===== src/rtl/uart_tx_sched.sv =====
// Round-robin scheduler that hands one requester byte at a time to a UART transmitter.
// Watches the transmitter's ready handshake and raises a sticky error if a byte is never accepted.
module uart_tx_sched #(
    parameter int N_REQ       = 4,
    parameter int SIZE        = 8,
    parameter int ACK_TIMEOUT = 16,
    localparam int ID_W       = (N_REQ > 1) ? $clog2(N_REQ) : 1
) (
    input  logic                  CLK,
    input  logic                  RST,
    input  logic [N_REQ-1:0]      REQ,
    input  logic [N_REQ*SIZE-1:0] DATA_IN,
    input  logic                  TXRDY,
    output logic [N_REQ-1:0]      GNT,
    output logic [SIZE-1:0]       TX_DATA,
    output logic                  TX_START,
    output logic [ID_W-1:0]       CUR_ID,
    output logic                  BUSY,
    output logic                  ERR
);

    typedef enum logic [1:0] {
        ST_IDLE      = 2'd0,
        ST_LAUNCH    = 2'd1,
        ST_WAIT_ACK  = 2'd2,
        ST_WAIT_DONE = 2'd3
    } state_t;

    localparam logic [7:0]       TIMEOUT_C = 8'(ACK_TIMEOUT);
    localparam logic [ID_W-1:0]  ID_ONE    = ID_W'(1);
    localparam logic [ID_W-1:0]  ID_LAST   = ID_W'(N_REQ - 1);
    localparam logic [N_REQ-1:0] GNT_ONE   = N_REQ'(1);

    state_t            state_r;
    state_t            state_nxt_s;
    logic [ID_W-1:0]   ptr_r;
    logic [ID_W-1:0]   ptr_nxt_s;
    logic [ID_W-1:0]   cur_id_r;
    logic [ID_W-1:0]   cur_id_nxt_s;
    logic [ID_W-1:0]   winner_s;
    logic [7:0]        cnt_r;
    logic [7:0]        cnt_nxt_s;
    logic [N_REQ-1:0]  gnt_r;
    logic [N_REQ-1:0]  gnt_nxt_s;
    logic [SIZE-1:0]   tx_data_r;
    logic [SIZE-1:0]   tx_data_nxt_s;
    logic              tx_start_r;
    logic              tx_start_nxt_s;
    logic              busy_r;
    logic              err_r;
    logic              err_nxt_s;
    logic              launch_s;
    logic              timeout_s;

    // First pending request at or after ptr, wrapping; indices never leave 0..N_REQ-1.
    function automatic logic [ID_W-1:0] rr_pick(input logic [N_REQ-1:0] req,
                                                input logic [ID_W-1:0]  ptr);
        logic            found;
        logic [ID_W-1:0] pick;
        int              idx;
        found = 1'b0;
        pick  = '0;
        for (int k = 0; k < N_REQ; k++) begin
            idx = int'(ptr) + k;
            if (idx >= N_REQ) begin
                idx = idx - N_REQ;
            end else begin
                idx = idx;
            end
            if (!found && req[idx]) begin
                found = 1'b1;
                pick  = ID_W'(idx);
            end else begin
                found = found;
            end
        end
        return pick;
    endfunction

    assign winner_s  = rr_pick(REQ, ptr_r);
    assign launch_s  = (state_r == ST_IDLE) && TXRDY && (|REQ);
    assign timeout_s = (state_r == ST_WAIT_ACK) && TXRDY && ((cnt_r + 8'd1) == TIMEOUT_C);

    // State register.
    always_ff @(posedge CLK) begin
        if (RST) begin
            state_r <= ST_IDLE;
        end else begin
            state_r <= state_nxt_s;
        end
    end

    // Next-state logic.
    always_comb begin
        state_nxt_s = state_r;
        case (state_r)
            ST_IDLE: begin
                if (launch_s) state_nxt_s = ST_LAUNCH;
                else          state_nxt_s = ST_IDLE;
            end
            ST_LAUNCH: state_nxt_s = ST_WAIT_ACK;
            ST_WAIT_ACK: begin
                if (!TXRDY)        state_nxt_s = ST_WAIT_DONE;
                else if (timeout_s) state_nxt_s = ST_IDLE;
                else               state_nxt_s = ST_WAIT_ACK;
            end
            ST_WAIT_DONE: begin
                if (TXRDY) state_nxt_s = ST_IDLE;
                else       state_nxt_s = ST_WAIT_DONE;
            end
            default: state_nxt_s = ST_IDLE;
        endcase
    end

    // Output and datapath next values; grant/start are set on the way into LAUNCH so they
    // are registered yet visible during the LAUNCH cycle itself.
    always_comb begin
        gnt_nxt_s      = '0;
        tx_start_nxt_s = 1'b0;
        tx_data_nxt_s  = tx_data_r;
        cur_id_nxt_s   = cur_id_r;
        ptr_nxt_s      = ptr_r;
        cnt_nxt_s      = cnt_r;
        err_nxt_s      = err_r | timeout_s;
        case (state_r)
            ST_IDLE: begin
                if (launch_s) begin
                    gnt_nxt_s      = GNT_ONE << winner_s;
                    tx_start_nxt_s = 1'b1;
                    tx_data_nxt_s  = DATA_IN[int'(winner_s)*SIZE +: SIZE];
                    cur_id_nxt_s   = winner_s;
                end else begin
                    gnt_nxt_s      = '0;
                end
            end
            ST_LAUNCH: begin
                cnt_nxt_s = 8'd0;
                if (cur_id_r == ID_LAST) ptr_nxt_s = '0;
                else                     ptr_nxt_s = cur_id_r + ID_ONE;
            end
            ST_WAIT_ACK: begin
                if (TXRDY) cnt_nxt_s = cnt_r + 8'd1;
                else       cnt_nxt_s = cnt_r;
            end
            ST_WAIT_DONE: cnt_nxt_s = cnt_r;
            default:      cnt_nxt_s = 8'd0;
        endcase
    end

    // Datapath and output registers.
    always_ff @(posedge CLK) begin
        if (RST) begin
            gnt_r      <= '0;
            tx_start_r <= 1'b0;
            tx_data_r  <= '0;
            cur_id_r   <= '0;
            ptr_r      <= '0;
            cnt_r      <= 8'd0;
            busy_r     <= 1'b0;
            err_r      <= 1'b0;
        end else begin
            gnt_r      <= gnt_nxt_s;
            tx_start_r <= tx_start_nxt_s;
            tx_data_r  <= tx_data_nxt_s;
            cur_id_r   <= cur_id_nxt_s;
            ptr_r      <= ptr_nxt_s;
            cnt_r      <= cnt_nxt_s;
            busy_r     <= (state_nxt_s != ST_IDLE);
            err_r      <= err_nxt_s;
        end
    end

    assign GNT      = gnt_r;
    assign TX_START = tx_start_r;
    assign TX_DATA  = tx_data_r;
    assign CUR_ID   = cur_id_r;
    assign BUSY     = busy_r;
    assign ERR      = err_r;

endmodule

===== config.mk =====
export PLATFORM = asap7
export DESIGN_NAME = uart_tx_sched
export DESIGN_NICKNAME = d
export VERILOG_FILES = /design/src/rtl/uart_tx_sched.sv
export SDC_FILE = /design/constraint.sdc
export NUM_CORES = 1
export LEC_CHECK = 0
export BUFFER_PORTS_ARGS = -buffer_cell BUFx4_ASAP7_75t_R
export CORE_MARGIN = 2.5
export CORE_UTILIZATION = 59
export CORNER = TC
export DETAILED_ROUTE_END_ITERATION = 10
export HOLD_SLACK_MARGIN = 6.0
export PLACE_DENSITY = 0.95
export SLEW_MARGIN = 20
export SYNTH_ARGS = -nofsm -noshare
export SYNTH_HDL_FRONTEND = slang
export SYNTH_SLANG_ARGS = --single-unit

===== constraint.sdc =====
# times in ps, capacitances in fF
create_clock -name CLK -period 600 [get_ports CLK]
set_clock_uncertainty 15 [all_clocks]
set_input_delay 30 -clock CLK [delete_from_list [all_inputs] [get_ports CLK]]
set_output_delay 30 -clock CLK [all_outputs]
set_load 3 [all_outputs]

==> results of run 1 <==
-- cells in the final DEF, fill, tap and decap left out --
| cell | instances |
|---|---|
| INVx1_ASAP7_75t_R | 39 |
| AO221x2_ASAP7_75t_R | 2 |
| AND3x2_ASAP7_75t_R | 1 |
| AO21x1_ASAP7_75t_R | 15 |
| NAND2x2_ASAP7_75t_R | 2 |
| AO211x2_ASAP7_75t_R | 9 |
| NOR2x1_ASAP7_75t_R | 3 |
| OR3x1_ASAP7_75t_R | 8 |
| DFFHQNx1_ASAP7_75t_R | 29 |
| AOI21x1_ASAP7_75t_R | 4 |
| INVx2_ASAP7_75t_R | 1 |
| BUFx4f_ASAP7_75t_R | 1 |
| OR2x2_ASAP7_75t_R | 4 |
| OAI21x1_ASAP7_75t_R | 4 |
| OAI22x1_ASAP7_75t_R | 10 |
| INVx3_ASAP7_75t_R | 1 |
| AOI221x1_ASAP7_75t_R | 1 |
| OA21x2_ASAP7_75t_R | 6 |
| AO31x2_ASAP7_75t_R | 8 |
| OR4x1_ASAP7_75t_R | 3 |
| NOR3x1_ASAP7_75t_R | 1 |
| AND4x2_ASAP7_75t_R | 1 |
| AND3x1_ASAP7_75t_R | 5 |
| AND2x2_ASAP7_75t_R | 2 |
| BUFx2_ASAP7_75t_R | 17 |
| NAND2x1_ASAP7_75t_R | 20 |
| XOR2x2_ASAP7_75t_R | 2 |
| OA211x2_ASAP7_75t_R | 14 |
| AOI211x1_ASAP7_75t_R | 8 |
| AND2x4_ASAP7_75t_R | 1 |
| BUFx4_ASAP7_75t_R | 55 |
| AO32x1_ASAP7_75t_R | 1 |
-- cell families after synthesis --
kind of cell | Yosys count
AO/OA/AOI/OAI | 82
AND/OR/NAND/NOR | 51
flip-flops | 29
XOR/XNOR | 2
buffers and inverters | 56
-- layout make-up --
| cell class | instances | area (sq um) | share of cell area, % |
|---|---|---|---|
| clock inverter | 1 | 0.0729 | 0.204 |
| inverter | 40 | 1.76 | 4.93 |
| sequential | 29 | 8.46 | 23.6 |
| tap | 50 | 1.46 | 4.07 |
| timing repair buffer | 66 | 6.42 | 17.9 |
| multi-input combinational | 135 | 17.1 | 47.7 |
| clock buffer | 7 | 0.554 | 1.55 |
-- flip-flops by register name, indices dropped and copies added, names as in the netlist --
register,count
BUSY,1
CUR_ID,2
ERR,1
GNT,4
TX_DATA,8
TX_START,1
cnt_r,8
ptr_r,2
state_r,2
-- metal layers --
layer / vias to the layer above / global-route usage [%]
M1: 879 / -
M2: 1127 / 12.0
M3: 145 / 10.0
M4: 32 / 2.84
M5: 0 / 1.77
M6: 0 / 0
M7: - / 0
-- stage by stage --
stage | utilization [%] | hold slack (ps)
2_1_floorplan | - | 24.0
3_3_place_gp | 73.1 | 37.2
3_5_place_dp | 73.1 | 38.0
4_1_cts | 76.1 | 6.55
5_1_grt | 76.1 | 7.01
6_report | 76.1 | 7.32
-- power breakdown --
| part | switching (mW) | leakage [nW] | internal [mW] | total (mW) |
|---|---|---|---|---|
| sequential | 0.00394 | 6.44 | 0.0631 | 0.0671 |
| combinational | 0.0276 | 23.5 | 0.0257 | 0.0533 |
| clock | 0.0204 | 0.622 | 0.0138 | 0.0342 |
-- worst min path at each step --
stage                     startpoint         end  slack [ps]
after floorplan                TXRDY  state_r[0]          24
after global routing           TXRDY  state_r[0]           7
final                            RST  state_r[0]           7
after global placement    TX_DATA[0]  TX_DATA[0]          37
after CTS                      TXRDY  state_r[0]           7
after detailed placement  TX_DATA[4]  TX_DATA[4]          38
-- worst min-delay path, cell delays in order --
cell and delay (ps):
BUFx2_ASAP7_75t_R 13, BUFx4_ASAP7_75t_R 24, OR3x1_ASAP7_75t_R 17, NAND2x1_ASAP7_75t_R 7
-- timing repair --
action | in CTS | in global routing
hold buffers | 11 | 0
endpoints found under the hold margin | 16 | 0
setup endpoints to repair | 0 | 0
==> results.md, run 1 <==
- The run finished with clean final reports.
- The reg-to-reg critical path endpoint is TX_DATA[7].
- For the worst-skew pair, the clock arrives at the later sink with an insertion delay of roughly 51 ps.
- The total power per unit cell area is 4320 mW/mm^2.
- In this run the vertical extent of the chip is approximately 12 um.
- Before CTS, the worst setup slack after placement is approximately 280 ps.
- In this run the horizontal extent of the chip is around 12 um.
- Entering global routing, the biggest net connects 22 pins.
- Once routing completed, OpenROAD measured the worst setup slack at 270 ps.
- Ranked by total cell area, the synthesized netlist is headed by DFFHQNx1_ASAP7_75t_R (29%), AO211x2_ASAP7_75t_R (7.2%), AO31x2_ASAP7_75t_R (6.4%), NAND2x1_ASAP7_75t_R (6.0%), INVx1_ASAP7_75t_R (5.9%).
- The sum of net half-perimeters after detailed placement is around 500 um.
- By area, the combinational part of the netlist is dominated by compound AO/OA/AOI/OAI gates.
- The worst IR drop on VDD is 0.00114 V.
- The pre-antenna-repair detailed-routing pass consisted of 2 iterations.
- The synthesized area per cell is 0.132 sq um.
- The detailed-routed wire length on M3 is roughly 300 um.
- The share of synthesized registers carrying an async set or reset is 0%.
- In this run the core area contains 25 standard-cell rows.
- The destination of the critical timing path is TX_DATA[7].
- The synthesized netlist devotes just over 40% of its cell area to compound gates.
- The top fanout value on the critical path is 21.
- The count of different cell masters after synthesis is 34.
- The fill cell total of the finished layout is between 200 and 250.
- The timing-limited maximum frequency is slightly above 3000 MHz.
- The largest buffer count on any clock path is 2.
- The start-to-end type of the worst setup path is flop to flop.
- The category of cells accounting for the largest share of critical-path delay is compound AO/OA/AOI/OAI gates.
- The number of failing hold endpoints at the final stage is 0.
- The clock root buffer is BUFx2_ASAP7_75t_R.
- The standard cell area after detailed placement is 34.4 sq um.
- The via count of the first global-routing pass was approximately 2000.
- The average vias per placed instance is 6.66.
- The first global-routing pass estimated 1050 um of wire.
- Walking the worst path, the cells encountered are INVx2 > AO211x2 > AO32x1 > AOI211x1 > OAI22x1.
- The total inserted antenna cells is 0.
- Buffers inserted during clock tree synthesis total 5.
- STA classifies the critical path endpoint as a flop.
- The number of H-tree levels is 2.
- The worst hold path was traced through 4 stages.
- The floorplan step defined a die boundary enclosing between 100 and 150 sq um.
- The cell taking the most area after synthesis is DFFHQNx1_ASAP7_75t_R.
- Max-cap violations in this run came to 0.
- The floorplan step defined a core boundary enclosing 47.0 sq um.
- TritonCTS built the clock tree.
- The area overhead of the layout relative to synthesis is 23.4%.
- The synthesized netlist cell count is 220.
- The master of the slowest instance on the critical path is AO32x1_ASAP7_75t_R.
- For this run, the number of Yosys warnings is 1.
- The congestion estimate from routability-driven global placement came to ~0.52.
- For this block, wires on M2 add up to around 260 um.
- For flop-to-flop paths, the worst setup slack is between 200 and 300 ps.
- When the netlist entered floorplanning its net count stood at 259.
- The overall track demand over capacity in global routing is about 5.5%.
- The routed wire length is about 650 um.
- In this run, placement finished with an instance count of around 310.
- At the end of the flow, the number of nets in the layout was approximately 320.
- At the worst endpoint, the arrival time is between 300 and 400 ps.
- After detailed routing, the number of remaining DRC violations is 0.
- The synthesized netlist devotes under 10% of its cell area to XOR and XNOR gates.
- The worst path in the final design needs a cycle of 330 ps, including I/O delays and setup.
- The finished layout holds 328 standard cells, fillers aside.
- The cell count of the worst reg-to-reg path is 5.
- The flop and latch count out of synthesis is 29.
- The layout cell share with drive strength beyond 1 is 45.7%.
- The launch instance of the worst register-to-register path is ptr_r[1].
- After synthesis the cells add up to between 20 and 30 sq um.
- The slew at the pin with the worst max-slew slack is between 200 and 250 ps.
- The post-cts sizing count is 0.
- The wire length on M4 is ~70 um.
- Setup violations remaining at the end of the flow were counted as 0.
- After synthesis, the largest area contributor takes up approximately 29% of total cell area.
- The number of buffers and inverters on the critical path is 1.
- The overall power after layout is about 150 uW.
- The number of input and output port buffers inserted is 55.
- In this run the count of I/O pins placed on the die edge is 56.
- Summing the areas of all fa, ha and maj instances in the mapped netlist gives 0% of the synthesized area.
- The count of nets left with antenna violations once routing finished came out at 0.
- The worst path required time is ~620 ps.
- Once layout is done, the placed cells without fillers occupy between 30 and 40 sq um.
- The analysis attributes to cell leakage a power of ~30 nW.
- In the post-synthesis netlist, the cell with the most instances is INVx1_ASAP7_75t_R.
- The predominant post-synthesis flop cell is DFFHQNx1_ASAP7_75t_R.
- After global routing the overflow that remains totals 0.
- In this run the number of cells on the critical path is 5.
- Once the clock tree was built, the setup fixing pass inserted 0 buffers.
- The top layer reached by signal wires is M5.
- By count the netlist is led by INVx1_ASAP7_75t_R (39), DFFHQNx1_ASAP7_75t_R (29), NAND2x1_ASAP7_75t_R (20), AO21x1_ASAP7_75t_R (15), OA211x2_ASAP7_75t_R (14).
- After synthesis, flip-flops and latches occupy a little under 30% of the total area.
- The worst setup path is launched from a flop.
- Of the total synthesized cell area, the portion taken by AND, OR, NAND and NOR gates is between 15 and 20%.
- The post-CTS clock slew at the launch and capture registers of the worst setup and hold paths is between 30 and 40 ps.
- The starting DRC count in detailed routing is 38.
- Clock tree synthesis found a total of 29 sinks.
- Dividing the detail-routed wire length by the instance count gives ~2.0 um.
- The vias after detailed routing is between 2000 and 2500.
- The worst slew margin relative to its limit is 33.7%.
- Setup total negative slack on the finished layout was measured at 0 ps.
- The path class of the lowest-slack min-delay path is input pin to flop.
- The final number of max-transition violations was 0.
- For this configuration, the core starts out at a cell density of 61.7%.
- Setup repair after global routing left no endpoint under its margin.
- In the finished design, the share of the clock period the worst path needs comes to 54.9%.
- The delay of the slowest cell on the worst path is between 100 and 150 ps.
- In this run the worst setup path begins at ptr_r[1].
Note: power is estimated with default switching activity, not from simulation.
==> inputs of run 2 (changes only) <==
--- a/config.mk
+++ b/config.mk
@@ -7,11 +7,11 @@
 export LEC_CHECK = 0
 export BUFFER_PORTS_ARGS = -buffer_cell BUFx4_ASAP7_75t_R
 export CORE_MARGIN = 2.5
-export CORE_UTILIZATION = 59
+export CORE_UTILIZATION = 49
 export CORNER = TC
 export DETAILED_ROUTE_END_ITERATION = 10
 export HOLD_SLACK_MARGIN = 6.0
-export PLACE_DENSITY = 0.95
+export PLACE_DENSITY = 0.9
 export SLEW_MARGIN = 20
 export SYNTH_ARGS = -nofsm -noshare
 export SYNTH_HDL_FRONTEND = slang
==> constraint.sdc (replaced) <==
# times in ps, capacitances in fF
create_clock -name CLK -period 300 [get_ports CLK]
set_clock_uncertainty 15 [all_clocks]
set_input_delay 15 -clock CLK [delete_from_list [all_inputs] [get_ports CLK]]
set_output_delay 15 -clock CLK [all_outputs]
set_load 3 [all_outputs]
==> results.md, run 2 (same netlist as run 1, synthesis figures left out) <==
- The flow ran to the end, and the final reports show no timing, DRC or antenna violations.
- The clock tree from TritonCTS is done.
- The die width is 12.7 um (+5.7%).
- From synthesis to final layout, the design area changed by 26.9%.
- The number of failing hold endpoints at the final stage is 0 (unchanged).
- The wire length on M4 is 68 um (-2.9%).
- The routed wire length was 656 um (+0.31%).
- The count of final setup violators is 0 (unchanged).
- The y dimension of the die is 12.7 um (+5.7%).
- The static leakage came to 31.7 nW (+3.6%).
- The signal arrival time at the worst endpoint is 300 ps (-51 ps).
- The detailed-routing wirelength on M2 is 267 um (+3.1%).
- The vias after detailed routing is 2234 (+2.3%).
- The wire length of the first global-routing pass came to 1040 um (-1.2%).
- The insertion delay of the later-clocked pin in the worst-skew pair is 49 ps (-2 ps).
- The slew at the pin with the worst max-slew slack is 80.1 ps (-132 ps).
- The fill cell total of the finished layout came to 247 (+12%).
- Setup repair after global routing left no endpoint under its margin.
- Walking the worst path, the cells encountered are NAND2x1 > OA211x2 > OAI21x1 > BUFx3 > AOI211x1 > OAI22x1.
- The layout cell share with drive strength beyond 1 was 47.8% (+2.1 points).
- In the layout the commonest cells are BUFx4_ASAP7_75t_R (55), INVx1_ASAP7_75t_R (39), DFFHQNx1_ASAP7_75t_R (29).
- The combined flip-flop and latch cell area came to 8.46 sq um (unchanged).
- The number of optimization iterations in the first detailed-route pass is 2 (unchanged).
- The average vias per placed instance is 6.51 (-2.1%).
- The sum of net half-perimeters after detailed placement is 510 um (-0.47%).
- The area used by multi-input combinational logic came to 17.1 sq um (unchanged).
- The number of nets at the end of the flow is 328 (+3.8%).
- The leading cell type in the layout, fill and taps excluded is BUFx4_ASAP7_75t_R.
- The top-level I/O count was 56 (unchanged).
- The standard-cell row count was 27 (+8.0%).
- The routability-driven placement congestion ratio is 0.551 (+5.7%).
- The overall track demand over capacity in global routing came to 4.88% (-0.58 points).
- The internal power consumption was 207 uW (+100%).
- The clock share of power is 20.9% (-1.2 points).
- The master of the slowest instance on the critical path is DFFHQNx1_ASAP7_75t_R.
- The final number of max-transition violations is 0 (unchanged).
- The via count of the first global-routing pass is 2112 (+5.5%).
- The number of buffer and inverter instances along the worst setup path is 1 (unchanged).
- The initial core utilization was 52.2% (-9.4 points).
- The largest buffer count on any clock path is 2 (unchanged).
- The category of cells accounting for the largest share of critical-path delay is compound AO/OA/AOI/OAI gates.
- The number of input and output port buffers inserted is 55 (unchanged).
- The detailed-routed wire length on M3 is 284 um (-3.4%).
- The worst path required time is 321 ps (-300 ps).
- The starting DRC count in detailed routing was 116 (+210%).
- The timing-limited maximum frequency is 3580 MHz (+18%).
- The final critical path time including I/O delays and setup is 279 ps (-50.4 ps).
- The number of nets with antenna violations after detailed routing came to 0 (unchanged).
- The non-filler instance count after layout is 343 (+4.6%).
- The share of the cycle needed by the critical path after routing is 93.1% (+38 points).
- The overall die area is 161 sq um (+12%).
- The worst setup path is launched from a flop.
- The fraction of power spent switching nets is 33.1% (-0.55 points).
- The combinational cell fraction of total power is 35.8% (+1.3 points).
- The total power per unit cell area was 8410 mW/mm^2 (+95%).
- The placeable core region was 55.5 sq um (+18%).
- The start-to-end type of the worst setup path is flop to flop.
- The number of clock buffers inserted by TritonCTS is 5 (unchanged).
- The worst slew margin relative to its limit came to 75.0% (+41 points).
- The delay of the slowest cell on the worst path came to 81 ps (-29 ps).
- The share of power burned in registers is 43.3% (about the same).
- The clock sink count is 29 (unchanged).
- The number of instances in the placed design is 316 (+2.3%).
- The post-route DRC violation count came to 0 (unchanged).
- The total global routing overflow came to 0 (unchanged).
- The setup slack of the worst register-to-register path is 21 ps (-250 ps).
- The mean routed wirelength per cell is 1.91 um (-4.1%).
- The top fanout value on the critical path is 12 (-43%).
- The net switching power figure is 102 uW (+97%).
- The post-CTS clock slew at the launch and capture registers of the worst setup and hold paths came to 29 ps (about the same).
- The max-capacitance violation count is 0 (unchanged).
- The total inserted antenna cells is 0 (unchanged).
- The number of H-tree levels is 2 (unchanged).
- The endpoint class of the critical path is a flop.
- In this run the worst hold path is classified as input pin to flop.
- The maximum number of pins on one net before global-route repair came to 22 (unchanged).
- The clock root buffer is BUFx2_ASAP7_75t_R.
- The final setup TNS is 0 ps (unchanged).
- The worst IR drop on VDD is 0.00291 V (+160%).
==> run 2: cell types whose count changed in the layout (fill, tap and decap cells not counted) <==
cell	delta
INVx3_ASAP7_75t_R	-1
BUFx6f_ASAP7_75t_R	+1
BUFx3_ASAP7_75t_R	+2
BUFx2_ASAP7_75t_R	+9
==> run 2: metrics by stage <==
step	hold slack (ps)	setup slack [ps]	area, sq um	util, %	power (mW)
floorplan	9.04	36.9	29.0	-	0.220
global placement	29.7	31.1	34.8	62.7	0.244
detailed placement	29.7	26.4	34.8	62.7	0.245
CTS	9.52	23.4	36.8	66.3	0.310
global route	8.43	12.3	36.8	66.3	0.319
finish	9.13	20.7	36.8	66.3	0.310
==> run 2: worst reg2reg max path, stage by stage (launching register included) <==
cell and delay, ps:
DFFHQNx1_ASAP7_75t_R 81, NAND2x1_ASAP7_75t_R 17, OA211x2_ASAP7_75t_R 50, OAI21x1_ASAP7_75t_R 19, BUFx3_ASAP7_75t_R 34, AOI211x1_ASAP7_75t_R 30, OAI22x1_ASAP7_75t_R 20
==> run 2: power groups by stage <==
stage / combinational [mW] / sequential [mW] / clock [mW]
3_3_place_gp: 0.106 / 0.139 / 0
5_1_grt: 0.115 / 0.134 / 0.0694
6_report: 0.111 / 0.134 / 0.0648
3_5_place_dp: 0.106 / 0.139 / 0
4_1_cts: 0.111 / 0.134 / 0.0650
2_1_floorplan: 0.0831 / 0.137 / 0
==> run 2: routing by layer <==
layer  vias to the layer above  part of all wire (%)  track usage (%)
M1                         902                     -                -
M2                        1153                    41             11.0
M3                         148                    43             8.49
M4                          31                    10             2.56
M5                           0                   5.3             1.82
M6                           0                     0                0
M7                           -                     0                0
==> run 2: timing repair <==
action / in CTS / in global routing
hold endpoints to repair: 16 / 0
hold buffers: 20 / 0
gates resized for setup: 0 / 0
setup buffers: 0 / 0
==> run 2: layout make-up <==
| class | count | area share (%) |
|---|---|---|
| flip-flops and latches | 29 | 23.0 |
| clock buffers | 7 | 1.50 |
| multi-input cells | 135 | 46.4 |
| repair buffers | 78 | 20.1 |
| inverters | 40 | 4.79 |
| well taps | 54 | 4.28 |
==> run 2: final timing paths <==
path                             startpoint          to  cells past startpoint
worst max-delay path               ptr_r[0]  TX_DATA[0]                      6
worst min-delay path            DATA_IN[29]  TX_DATA[5]                      4
worst max register to register     ptr_r[0]  TX_DATA[0]                      6
worst min register to register   TX_DATA[2]  TX_DATA[2]                      1
